`src/rtl/sca_trace_sequencer.sv`:
```
// sca_trace_sequencer: shifts a config word into a serial receiver, settles, then emits a counted flip_clk burst with scope trigger.
module sca_trace_sequencer #(
  parameter int CFG_LEN    = 16,
  parameter int SETTLE_CYC = 4
) (
  input  logic               clk,
  input  logic               reset,
  input  logic               start,
  input  logic               abort,
  input  logic [CFG_LEN-1:0] cfg_word,
  input  logic [7:0]         toggle_count,
  input  logic [7:0]         half_period,
  output logic               ser_clk,
  output logic               ser_data,
  output logic               flip_clk,
  output logic               trigger,
  output logic               busy,
  output logic               done
);
  localparam int IW = (CFG_LEN > 1) ? $clog2(CFG_LEN) : 1;
  typedef enum logic [2:0] {IDLE, LOAD, SETTLE, TOGGLE, DONE} state_t;
  state_t             state, state_n;
  logic [CFG_LEN-1:0] cfg_q, cfg_n;
  logic [7:0]         tc_q, tc_n, hp_q, hp_n, cnt, cnt_n;
  logic [IW-1:0]      bit_idx, bit_n;
  logic               phase, phase_n;
  logic [8:0]         edges, edges_n;
  logic               ser_clk_n, ser_data_n, flip_n, trigger_n, done_n;
  // State, captured run parameters and registered outputs; outputs are loaded with the values of the state being entered.
  always_ff @(posedge clk or negedge reset) begin
    if (!reset) begin
      state    <= IDLE;
      cfg_q    <= '0;
      tc_q     <= '0;
      hp_q     <= '0;
      cnt      <= '0;
      bit_idx  <= '0;
      phase    <= 1'b0;
      edges    <= '0;
      ser_clk  <= 1'b0;
      ser_data <= 1'b0;
      flip_clk <= 1'b0;
      trigger  <= 1'b0;
      busy     <= 1'b0;
      done     <= 1'b0;
    end else begin
      state    <= state_n;
      cfg_q    <= cfg_n;
      tc_q     <= tc_n;
      hp_q     <= hp_n;
      cnt      <= cnt_n;
      bit_idx  <= bit_n;
      phase    <= phase_n;
      edges    <= edges_n;
      ser_clk  <= ser_clk_n;
      ser_data <= ser_data_n;
      flip_clk <= flip_n;
      trigger  <= trigger_n;
      busy     <= state_n != IDLE;
      done     <= done_n;
    end
  end
  // Next state and next output values; abort overrides every transition, all outputs default low.
  always_comb begin
    state_n    = state;
    cfg_n      = cfg_q;
    tc_n       = tc_q;
    hp_n       = hp_q;
    cnt_n      = cnt;
    bit_n      = bit_idx;
    phase_n    = phase;
    edges_n    = edges;
    ser_clk_n  = 1'b0;
    ser_data_n = 1'b0;
    flip_n     = 1'b0;
    trigger_n  = 1'b0;
    done_n     = 1'b0;
    if (state != IDLE && abort) state_n = IDLE;
    else begin
      case (state)
        IDLE: if (start) begin
          state_n    = LOAD;
          cfg_n      = cfg_word;
          tc_n       = toggle_count;
          hp_n       = half_period;
          bit_n      = '0;
          phase_n    = 1'b0;
          ser_clk_n  = 1'b1;
          ser_data_n = cfg_word[CFG_LEN-1];
        end
        LOAD: if (!phase) begin
          phase_n    = 1'b1;
          ser_data_n = cfg_q[CFG_LEN-1];
        end else if (bit_idx == IW'(CFG_LEN-1)) begin
          state_n = SETTLE;
          cnt_n   = '0;
        end else begin
          phase_n    = 1'b0;
          bit_n      = bit_idx + 1'b1;
          cfg_n      = {cfg_q[CFG_LEN-2:0], 1'b0};
          ser_clk_n  = 1'b1;
          ser_data_n = cfg_q[CFG_LEN-2];
        end
        SETTLE: if (cnt == 8'(SETTLE_CYC-1)) begin
          cnt_n     = '0;
          edges_n   = '0;
          state_n   = (tc_q == 8'd0) ? DONE : TOGGLE;
          done_n    = tc_q == 8'd0;
          trigger_n = tc_q != 8'd0;
        end else cnt_n = cnt + 8'd1;
        TOGGLE: if (cnt == hp_q) begin
          cnt_n   = '0;
          edges_n = edges + 9'd1;
          if (edges + 9'd1 == {tc_q, 1'b0}) begin
            state_n = DONE;
            done_n  = 1'b1;
          end else begin
            trigger_n = 1'b1;
            flip_n    = ~flip_clk;
          end
        end else begin
          cnt_n     = cnt + 8'd1;
          trigger_n = 1'b1;
          flip_n    = flip_clk;
        end
        DONE: state_n = IDLE;
        default: state_n = IDLE;
      endcase
    end
  end
endmodule

```
`config.mk`:
```
export PLATFORM = ihp-sg13g2
export DESIGN_NAME = sca_trace_sequencer
export DESIGN_NICKNAME = d
export VERILOG_FILES = /design/src/rtl/sca_trace_sequencer.sv
export SDC_FILE = /design/constraint.sdc
export NUM_CORES = 1
export LEC_CHECK = 0
export ABC_CLOCK_PERIOD_IN_PS = 1900
export BUFFER_PORTS_ARGS = -buffer_cell sg13g2_buf_2
export CAP_MARGIN = 30
export CORE_UTILIZATION = 55
export CTS_BUF_LIST = sg13g2_buf_16
export DETAILED_ROUTE_END_ITERATION = 10
export HOLD_SLACK_MARGIN = 0.08
export PLACE_DENSITY = 0.88
export SLEW_MARGIN = 40
export SYNTH_ARGS = -nofsm -noshare
export SYNTH_HDL_FRONTEND = slang
export SYNTH_SLANG_ARGS = --single-unit
```
`constraint.sdc`:
```
create_clock -name clk -period 1.9 [get_ports clk]
set_input_delay 0.095 -clock clk [delete_from_list [all_inputs] [get_ports clk]]
set_output_delay 0.095 -clock clk [all_outputs]
set_load 0.005 [all_outputs]
```
After elaboration in Yosys (flattened, before gate mapping)
Index checks and enable logic that the tools add are counted.
{"block": "totals", "output_inout_bits": 6, "elab_cells": 100, "register_bits": 63}
{"block": "op_classes", "n_reduce_logical": 14, "bitwise": 2, "eq_ne": 14, "muxes": 53, "addsub": 3}
{"op": "16-bit two-way mux", "n": 3}
{"op": "8-bit two-way mux", "n": 4}
{"op": "16-bit case mux with 2 select lines", "n": 1}
{"op": "3-bit two-way mux", "n": 8}
{"op": "8-bit case mux with 3 select lines", "n": 1}
{"op": "1-bit two-way mux", "n": 23}
{"op": "9-bit two-way mux", "n": 2}
{"op": "9-bit case mux with 2 select lines", "n": 1}
{"op": "4-bit two-way mux", "n": 3}
{"op": "2-bit inequality test, second input constant", "n": 6}
{"op": "3-bit case mux with 4 select lines", "n": 1}
{"op": "1-bit case mux with 2 select lines", "n": 5}
{"op": "9-bit by 1-bit adder with 9-bit output, second input constant", "n": 1}
{"op": "9-bit == test", "n": 1}
{"op": "3-bit nonzero test", "n": 3}
{"op": "8-bit by 1-bit adder with 8-bit output, second input constant", "n": 1}
{"op": "8-bit by 2-bit == test with 1-bit output, second input constant", "n": 1}
{"op": "8-bit == test", "n": 1}
{"op": "8-bit zero test", "n": 1}
{"op": "4-bit case mux with 2 select lines", "n": 1}
{"op": "4-bit AND reduction", "n": 2}
{"op": "8-bit nonzero test", "n": 1}
{"op": "3-bit by 2-bit == test with 1-bit output, second input constant", "n": 2}
{"op": "3-bit AND reduction", "n": 2}
{"op": "other kinds (9)", "n": 11}

Logic depth before layout (Yosys ltp)
Gate-level depths: netlist of the first run.
{"block": "logic_depth", "depth_word": 7, "depth_mapped": 8, "depth_no_buf": 8}

Worst setup path after synthesis of the first run
No wires, ideal clock.
{"block": "synth_path", "path_type": "reg2reg", "start": "reg edges[2]", "end": "reg state[1]", "path_stages_with_launch": 8, "t_arrival_ps": 1205, "setup_time_ps": 131, "period_less_slack_ps": 1336, "slack_ps": 564, "path_cell_list": "dfrbpq_1 and4_1 buf_8 nand4_1 mux2_1 or3_1 o21ai_1 nand3_1"}
{"block": "synth_between", "elab_chain_cells": 6}
{"element": "start: declaration", "line_no": "27", "text": "logic [8:0] edges, edges_n;"}
{"element": "start signal: assignment", "line_no": "54", "text": "edges <= edges_n;"}
{"element": "9-bit by 1-bit adder with 9-bit output", "line_no": "114", "text": "if (edges + 9'd1 == {tc_q, 1'b0}) begin"}
{"element": "9-bit == test", "line_no": "114"}
{"element": "3-bit two-way mux", "line_no": "114"}
{"element": "3-bit two-way mux", "line_no": "111", "text": "TOGGLE: if (cnt == hp_q) begin"}
{"element": "3-bit case mux with 4 select lines", "line_no": "80", "text": "case (state)"}
{"element": "3-bit two-way mux", "line_no": "78", "text": "if (state != IDLE && abort) state_n = IDLE;"}
{"element": "named net state_n[1]", "line_no": "22", "text": "state_t state, state_n;"}
{"element": "end signal: assignment", "line_no": "47", "text": "state <= state_n;"}
{"element": "end: declaration", "line_no": "22"}
The timed path passes the listed nets, and every way through them passes these cells.
A chain may end at the register's enable or synchronous reset.

Worst setup path in the final report of the first run
{"block": "layout_path", "start": "reg cnt[2]", "end": "reg edges[3]"}
{"block": "layout_between", "elab_chain_cells": 3, "word_cells_on_any_way": 5, "classes_between": "eq/ne: 4; reduce/logical: 1"}
{"element": "start: declaration", "line_no": "24", "text": "logic [7:0] tc_q, tc_n, hp_q, hp_n, cnt, cnt_n;"}
{"element": "start signal: assignment", "line_no": "51", "text": "cnt <= cnt_n;"}
{"element": "8-bit == test / 8-bit by 2-bit == test with 1-bit output (equally long branches)", "line_no": "111, 104"}
{"element": "2-bit inequality test (no source line)"}
{"element": "4-bit AND reduction (no source line) *"}
Mark *: on every way between the ends. The rest lies on a longest branch, timed or not.

==> results of run 1 <==
[logic make-up after synthesis]
family	after synthesis	synth area share [%]
DFF	62	51.2
xor gates and xnor gates	21	5.14
AOI/OAI and AO/OA	33	5.47
and+or+nand+nor	138	21.4
buffers and inverters	22	2.75
muxes	46	14.1
[flip-flops by register name (all words and copies together), names as in the netlist]
register	flops
tc_q	8
trigger	1
done	1
flip_clk	1
hp_q	8
busy	1
phase	1
edges	9
bit_idx	4
cfg_q	16
ser_clk	1
ser_data	1
cnt	8
state	2
[cell usage after synthesis]
master	n	area share [%]
dfrbpq_1	62	51
mux2_1	46	14
nand3_1	26	4.0
nand2_1	25	3.1
nor2_1	22	2.7
o21ai_1	16	2.4
nand2b_1	14	2.1
xnor2_1	12	2.9
a21oi_1	9	1.4
buf_1	9	1.1
inv_1	9	0.83
nand4_1	9	1.7
nor2b_1	9	1.4
xor2_1	9	2.2
or4_1	7	1.7
and2_1	6	0.92
nor3_1	6	0.92
a22oi_1	4	0.73
or3_1	4	0.86
and4_1	3	0.73
or2_1	3	0.46
a21o_1	2	0.43
a221oi_1	2	0.49
buf_2	2	0.31
nor4_1	2	0.37
and3_1	1	0.21
buf_8	1	0.40
inv_2	1	0.12
nor3_2	1	0.28
[repair_timing]
item,in CTS,in global routing
hold endpoints to repair,17,0
endpoints found under the setup margin,0,0
hold buffers,17,0
gates resized for setup,0,0
[stage by stage]
step / hold slack [ps] / instance area (sq um)
final: 98.9 / 7420
after global routing: 104 / 7420
after CTS: 88.2 / 7420
after detailed placement: 282 / 6360
after global placement: 283 / 6360
after floorplan: 177 / 5930
[report_power, final]
part / switching (mW) / internal, mW
combinational: 0.462 / 0.624
sequential: 0.190 / 2.31
clock: 0.469 / 1.29
[worst max-delay path by stage]
stage,slack (ps),end,cells past startpoint
after floorplan,560,state[1],7
after global placement,480,cfg_q[9],7
after detailed placement,400,state[1],6
after CTS,390,edges[3],7
after global routing,240,edges[3],7
final,370,edges[3],7
[worst max-delay path, stage by stage (launching register included)]
cell and delay [ps]:
dfrbpq_1 250, xnor2_1 130, nand4_1 220, o21ai_1 200, nand3_1 170, buf_1 170
or4_1 200, nand3_1 50
[final cells by class]
| type | count | area (sq um) |
|---|---|---|
| multi-input cells | 238 | 2730 |
| clock inverters | 2 | 10.9 |
| inverters | 10 | 56.2 |
| flip-flops and latches | 62 | 3040 |
| clock buffers | 17 | 771 |
| fillers | 440 | 3110 |
| repair buffers | 81 | 818 |
[routing by layer]
| layer | vias to the layer above | global-route usage [%] |
|---|---|---|
| Metal3 | 112 | 10.9 |
| Metal2 | 1221 | 23.4 |
| Metal5 | - | 0 |
| Metal4 | 4 | 0.387 |
| Metal1 | 1364 | - |
==> reports/qor.yml, run 1 <==
detailed_routing:
  wl_per_cell_um: 26.3
  drc_errors: 0
  drtPass1Iterations: 4
  wl_metal2_um: 5880
  vias_per_cell: 6.59
  top_layer_used: "Metal5"
  route.metal3.wl_um: 4180
  ant_nets: 0
  dr.first_iter.drc_count: 243
  wl_um: 10800
  wl_metal4_um: 719
  vias: 2701
worst_setup_path:
  crit_required_ps: 1980
  r2r_cells: 7
  regToRegSetupSlack_ps: 370
  start_kind: "flop"
  critical_path_class: "reg -> reg"
  crit_path_end_kind: "flop"
  rr_endpoint: "edges[3]"
  worstSetupStartpoint: "cnt[2]"
  timing.rr.start: "cnt[2]"
  worstPathArrival_ps: 1620
  crit_fanout: 8
hold_path:
  holdCritStartpoint: "cfg_word[15]"
  hp-class: "in -> reg"
  hold_path_depth: 3
  hold_end: "ser_data"
pwr:
  p_leak_nw: 262
  peakVddDrop_mv: 10.5
  p_per_area_nw_per_um2: 720
  power_mw: 5.35
floorplan:
  coreArea_sq_um: 10500
  boundaryPins: 42
  die_w_um: 139
  rows: 27
  start_util_pct: 56.3
  nWellTaps: 0
  die_y_um: 139
  dieArea_sq_um: 19300
final_layout:
  n_antenna_cell: 0
  mostFrequentLayoutCells: "dfrbpq_1 (62), mux2_1 (46), buf_2 (42), nand3_1 (26), nand2_1 (25)"
  final_common_cell: "dfrbpq_1"
  final_cells: 410
  nets: 446
  drive_gt1_share_pct: 14.9
  area_growth_pct: 25.2
  fin_util_pct: 70.5
global_routing:
  grt-ovfl-total: 0
  grt_max_degree: 17
  grt_pass1_vias: 2746
  grt_antenna_before_repair: 0
  grtUsageTotal_pct: 8.25
  grt_pass1_wl_um: 17800
clock_network:
  clk-insertion-delay-late_ps: 210
  cts_buffers: 17
  htree_levels: 4
  post-cts-setup-buffers: 0
  clockBufferDepth: 2
  clock-sinks: 62
  cts_root_buffer: "buf_16"
  clkTransAtPathRegs_ps: 20
  cts_tree: "done"
synthesis:
  netlist_area_sq_um: 5930
  synthCells: 322
  synth_nets: 358
  synth_warnings: 1
  synth-seq-cells: 62
  ys_seq_area_share_pct: 51.2
  synthDistinctLibCells: 29
  syn_area_per_cell_sq_um: 18.4
placement:
  post-place-ws_ps: 399
  dp.cells: 374
  gp_congestion: 0.482
  dp_hpwl_um: 7880
  io_buffers: 41
timing:
  rsz0062_at_grt: "no"
  period_needed_ps: 1530
  fin_ws_ps: 366
  worst_pin_slew_ps: 242
  fin_worst_skew_ps: 10.1
  min_period_over_period_pct: 80.7
  relSlewSlack_pct: 90.3
  tns_ps: 0
  drv_fanout: 1
  fmax_mhz: 652
  slew_viol_final: 0
  setup_viol_count_final: 0
  hold_violations: 0
job:
  drv_cap: 0
run_status:
  failed_checks: "fanout limit"
  outcome: "finished with violations"
No activity file was read; power rests on OpenSTA's default activity.
==> run 2: changes to the inputs <==
--- a/config.mk
+++ b/config.mk
@@ -5,14 +5,14 @@
 export SDC_FILE = /design/constraint.sdc
 export NUM_CORES = 1
 export LEC_CHECK = 0
-export ABC_CLOCK_PERIOD_IN_PS = 1900
+export ABC_CLOCK_PERIOD_IN_PS = 1400
 export BUFFER_PORTS_ARGS = -buffer_cell sg13g2_buf_2
 export CAP_MARGIN = 30
-export CORE_UTILIZATION = 55
+export CORE_UTILIZATION = 52
 export CTS_BUF_LIST = sg13g2_buf_16
 export DETAILED_ROUTE_END_ITERATION = 10
 export HOLD_SLACK_MARGIN = 0.08
-export PLACE_DENSITY = 0.88
+export PLACE_DENSITY = 0.87
 export SLEW_MARGIN = 40
 export SYNTH_ARGS = -nofsm -noshare
 export SYNTH_HDL_FRONTEND = slang
==> constraint.sdc (replaced) <==
create_clock -name clk -period 1.4 [get_ports clk]
set_input_delay 0.07 -clock clk [delete_from_list [all_inputs] [get_ports clk]]
set_output_delay 0.07 -clock clk [all_outputs]
set_load 0.005 [all_outputs]
==> run 2 against run 1 <==
Effect of this change: count of clock-buffer cells in the layout is the same; first-iteration DRC count is 12% lower; total power grew 37%; the run ends with fanout limit, setup timing unresolved; worst setup slack worse by 410 ps; cell area up 3.6%; core utilization up 0.57 points; critical endpoint is now edges[2]; largest cell class unchanged; clock skew down 3.6 ps; sequential cell count is the same; register-to-register slack got worse by 410 ps; maximum frequency increased by 6.2%; largest power group unchanged.
==> reports/qor.yml, run 2 (synthesis gave the netlist of run 1 again) <==
worst_setup_path:
  path_cells: "nor4_1, nor2b_2, a21o_1, nand3_1, buf_1, or4_1, nand3_1"
  crit_top_cell: "nand3_1"
  crit_path_end_kind: "flop"
  start_kind: "flop"
  slowest_delay_ps: 250
  path_delay_family: "simple AND/OR/NAND/NOR gates"
  cp_slowest_cell: "nor4_1"
  crit_buf_inv: 1
  worstPathArrival_ps: 1530
  critical_path_class: "reg -> reg"
  crit_required_ps: 1490
  crit_fanout: 5
placement:
  post-place-ws_ps: 10.2
  io_buffers: 41
  gp_congestion: 0.472
  place_area_sq_um: 6550
  dp_hpwl_um: 8050
  dp.cells: 397
detailed_routing:
  drtPass1Iterations: 4
  vias_per_cell: 6.28
  drc_errors: 0
  wl_um: 11100
  vias: 2758
  dr.first_iter.drc_count: 214
  wl_per_cell_um: 25.2
  ant_nets: 0
pwr:
  peakVddDrop_mv: 8.40
  p_leak_nw: 267
  p_per_area_nw_per_um2: 953
timing:
  drv_fanout: 1
  min_period_over_period_pct: 103
  timing.hold.ws_ps: 94.3
  rsz0062_at_grt: "yes"
  hold_violations: 0
  worst_pin_slew_ps: 246
  fmax_mhz: 692
  setup_viol_count_final: 6
  relSlewSlack_pct: 90.2
  fin_worst_skew_ps: 6.56
  slew_viol_final: 0
  fin_ws_ps: -44.8
  period_needed_ps: 1440
final_layout:
  mostFrequentLayoutCells: "dfrbpq_1 (57), buf_2 (47), mux2_1 (46), buf_1 (43), nand3_1 (26)"
  largest_reg_flops: 16
  final_cells: 439
  reg_top3: "cfg_q: 16 flops, edges: 9 flops"
  final_common_cell: "dfrbpq_1"
  top_register: "cfg_q"
  drive_gt1_share_pct: 17.5
  n_antenna_cell: 0
  nets: 475
  area_growth_pct: 29.7
  fin_util_pct: 71.1
  final_cell_area_sq_um: 7690
floorplan:
  nWellTaps: 0
  die_w_um: 142
  boundaryPins: 42
  dieArea_sq_um: 20100
  start_util_pct: 54.8
  rows: 27
  coreArea_sq_um: 10800
  die_y_um: 142
global_routing:
  grt-ovfl-total: 0
  grt_antenna_before_repair: 0
  grt_max_degree: 17
  grt_pass1_vias: 2886
  grt_pass1_wl_um: 17700
  grtUsageTotal_pct: 7.84
clock_network:
  cts_tree: "done"
  clkTransAtPathRegs_ps: 20
  clock-sinks: 62
  clk-insertion-delay-late_ps: 210
  clockBufferDepth: 2
  cts_buffers: 17
  cts_root_buffer: "buf_16"
  htree_levels: 4
run_status:
  failed_checks: "fanout limit, setup timing"
  outcome: "finished with violations"
job:
  drv_cap: 0
hold_path:
  hp-class: "in -> reg"
run 2: cell types whose count changed in the layout (fill, tap and decap cells not counted), sizes merged:
cell,previous run,this run
buf,81,109
dlygate4sd3,17,18
run 2: worst register-to-register path: stages (launching register included):
cell and delay (ps):
dfrbpq_1 200, nor4_1 250, nor2b_2 200, a21o_1 140, nand3_1 120, buf_1 150, or4_1 190, nand3_1 60
run 2: layout make-up:
type | count | area (sq um)
clock inverter | 2 | 10.9
clock buffer | 17 | 771
sequential | 62 | 3050
fill | 447 | 3130
timing repair buffer | 110 | 1060
inverter | 10 | 56.2
multi-input combinational | 238 | 2750
run 2: power by group:
group	internal (mW)	switching (mW)	total [mW]
clock	1.75	0.629	2.38
combinational	0.902	0.667	1.57
sequential	3.14	0.248	3.38
run 2: final timing paths:
kind,end,cells past startpoint,slack [ps],startpoint
min in group asynchronous,cfg_q[10],2,200,reset
worst max-delay path,edges[2],7,-40,cnt[7]
max in group asynchronous,busy,3,900,reset
worst min register to register,cfg_q[15],2,300,cfg_q[15]
worst max register to register,edges[2],7,-40,cnt[7]
worst min-delay path,cfg_q[15],3,90,cfg_word[15]
run 2: metal layers:
layer / wire length [um] / GRT usage, % / vias up
Metal2: 6080 / 20.1 / 1271
Metal5: 6 / 0 / -
Metal1: - / - / 1416
Metal4: 349 / 0 / 2
Metal3: 4640 / 12.2 / 69
run 2: timing repair:
item | in CTS | in global routing
setup buffers | 2 | 3
pin swaps | 0 | 7
endpoints found under the setup margin | 4 | 17
gates resized for setup | 0 | 12
endpoints found under the hold margin | 18 | 0
hold buffers | 18 | 0
run 2: per-stage QoR:
stage	setup TNS, ps	power [mW]
3_3_place_gp	0	4.83
2_1_floorplan	0	4.46
4_1_cts	0	7.35
6_report	-112	7.33
5_1_grt	-623	7.62
3_5_place_dp	0	4.89
==> run 3: changes to the inputs <==
--- a/config.mk
+++ b/config.mk
@@ -6,7 +6,7 @@
 export NUM_CORES = 1
 export LEC_CHECK = 0
 export ABC_CLOCK_PERIOD_IN_PS = 1400
-export BUFFER_PORTS_ARGS = -buffer_cell sg13g2_buf_2
+export BUFFER_PORTS_ARGS = -buffer_cell sg13g2_buf_4
 export CAP_MARGIN = 30
 export CORE_UTILIZATION = 52
 export CTS_BUF_LIST = sg13g2_buf_16
==> constraint.sdc (replaced) <==
create_clock -name clk -period 1.4 [get_ports clk]
set_input_delay 0.21 -clock clk [delete_from_list [all_inputs] [get_ports clk]]
set_output_delay 0.21 -clock clk [all_outputs]
set_load 0.005 [all_outputs]
==> run 3 against run 2 <==
Effect of this change: the run ends with fanout limit unresolved; die area stayed put; final cell count is 2.3% lower; worst setup slack better by 120 ps; sequential power hardly changed; critical endpoint is now cfg_q[2]; largest power group unchanged; combinational power hardly changed; wire length hardly changed.
==> reports/qor.yml, run 3 (synthesis gave the netlist of run 1 again) <==
run_status:
  outcome: "finished with violations"
  failed_checks: "fanout limit"
floorplan:
  start_util_pct: 54.8
  die_w_um: 142
  die_y_um: 142
  nWellTaps: 0
  coreArea_sq_um: 10800
  rows: 27
  boundaryPins: 42
  dieArea_sq_um: 20100
final_layout:
  nFillCells: 448
  reg_top3: "cfg_q: 16 flops, edges: 9 flops"
  drive_gt1_share_pct: 19.8
  fin_util_pct: 71.1
  multi_input_area_sq_um: 2760
  n_antenna_cell: 0
  nets: 465
  final_common_cell: "dfrbpq_1"
  mostFrequentLayoutCells: "dfrbpq_1 (54), buf_1 (49), mux2_1 (46), buf_4 (43), nand3_1 (26)"
  regArea_sq_um: 3050
  largest_reg_flops: 16
  area_growth_pct: 29.9
  top_register: "cfg_q"
pwr:
  power_mw: 7.35
  p_leak_nw: 268
  peakVddDrop_mv: 11.6
  p_per_area_nw_per_um2: 954
clock_network:
  ctsHoldBuffers: 0
  clkTransAtPathRegs_ps: 20
  htree_levels: 4
  cts_root_buffer: "buf_16"
  cts_tree: "done"
  clock-sinks: 62
  cts_buffers: 17
  clockBufferDepth: 2
  clk-insertion-delay-late_ps: 210
hold_path:
  hp-class: "in -> reg"
placement:
  dp_hpwl_um: 8400
  gp_congestion: 0.472
  io_buffers: 41
detailed_routing:
  ant_nets: 0
  vias: 2691
  wl_um: 11100
  vias_per_cell: 6.27
  drc_errors: 0
  wl_per_cell_um: 25.8
  drtPass1Iterations: 4
  dr.first_iter.drc_count: 267
global_routing:
  grt_pass1_wl_um: 17100
  grtUsageTotal_pct: 7.67
  grt_antenna_before_repair: 0
  grt-ovfl-total: 0
  grt_max_degree: 17
  grt_pass1_vias: 2650
worst_setup_path:
  crit_fanout: 8
  worstSetupStartpoint: "state[1]"
  critical_path_class: "reg -> reg"
  cp-endpoint: "cfg_q[2]"
  crit_path_end_kind: "flop"
  timing.rr.start: "state[1]"
  worstPathArrival_ps: 1420
  rr_endpoint: "cfg_q[2]"
  regToRegSetupSlack_ps: 70
  start_kind: "flop"
  crit_required_ps: 1490
  r2r_cells: 6
timing:
  slew_viol_final: 0
  drv_fanout: 1
  setup_viol_count_final: 0
  fmax_mhz: 753
  hold_violations: 0
  period_needed_ps: 1330
  relSlewSlack_pct: 90.8
  min_period_over_period_pct: 94.8
  timing.hold.ws_ps: 184
  worst_pin_slew_ps: 230
  fin_worst_skew_ps: 6.03
job:
  drv_cap: 0
[run 3: changes by cell type in the layout (fill, tap and decap cells not counted), moves of 3 or more]
| cell | change |
|---|---|
| buf_4 | +41 |
| buf_2 | -39 |
| dlygate4sd3_1 | -18 |
| buf_1 | +6 |
| dfrbpq_1 | -3 |
| dfrbpq_2 | +3 |
[run 3: worst min path at each step]
stage | start | end | depth (start not counted)
3_5_place_dp | cfg_q[15] | cfg_q[15] | 2
4_1_cts | half_period[0] | hp_q[0] | 2
2_1_floorplan | bit_idx[3] | bit_idx[3] | 2
3_3_place_gp | bit_idx[3] | bit_idx[3] | 2
5_1_grt | half_period[6] | hp_q[6] | 2
6_report | start | bit_idx[2] | 2
[run 3: final cells by class]
class / instances / share of cell area, %
Clock buffer: 17 / 10.0
Clock inverter: 2 / 0.141
Inverter: 10 / 0.730
Sequential cell: 62 / 39.6
Multi-Input combinational cell: 238 / 35.8
Timing Repair Buffer: 100 / 13.7
[run 3: per-layer routing]
metal | wire, um | track usage, % | vias up
Metal5 | 0 | 0 | -
Metal4 | 530 | 0.255 | 0
Metal3 | 4380 | 10.6 | 104
Metal2 | 6180 | 21.1 | 1190
Metal1 | - | - | 1397
[run 3: critical path, cell delays in order, from the launching register on]
cell      delay [ps]
dfrbpq_1         250
or4_1            230
and2_1           120
a21o_1           170
inv_2            120
buf_2            150
mux2_1           170
[run 3: repair_timing]
action / 4_1_cts / 5_1_grt
pin swaps: 3 / 10
setup endpoints to repair: 1 / 14
gates resized for setup: 0 / 17
setup buffers: 1 / 13
[run 3: metrics by stage]
stage          cell area (sq um)  setup TNS [ps]  worst slack, ps  std cells
2_1_floorplan               5930               0             63.9        322
5_1_grt                     7700            -118            -30.7        429
4_1_cts                     7570               0             1.65        417
6_report                    7700               0             72.4        429
3_5_place_dp                6780               0             32.3        397
3_3_place_gp                6780               0             68.1        397
[run 3: report_power, final]
group / internal (mW) / switching [mW] / total [mW]
combinational: 0.919 / 0.676 / 1.60
clock: 1.75 / 0.606 / 2.36
sequential: 3.14 / 0.250 / 3.39
total: 5.81 / 1.53 / 7.35
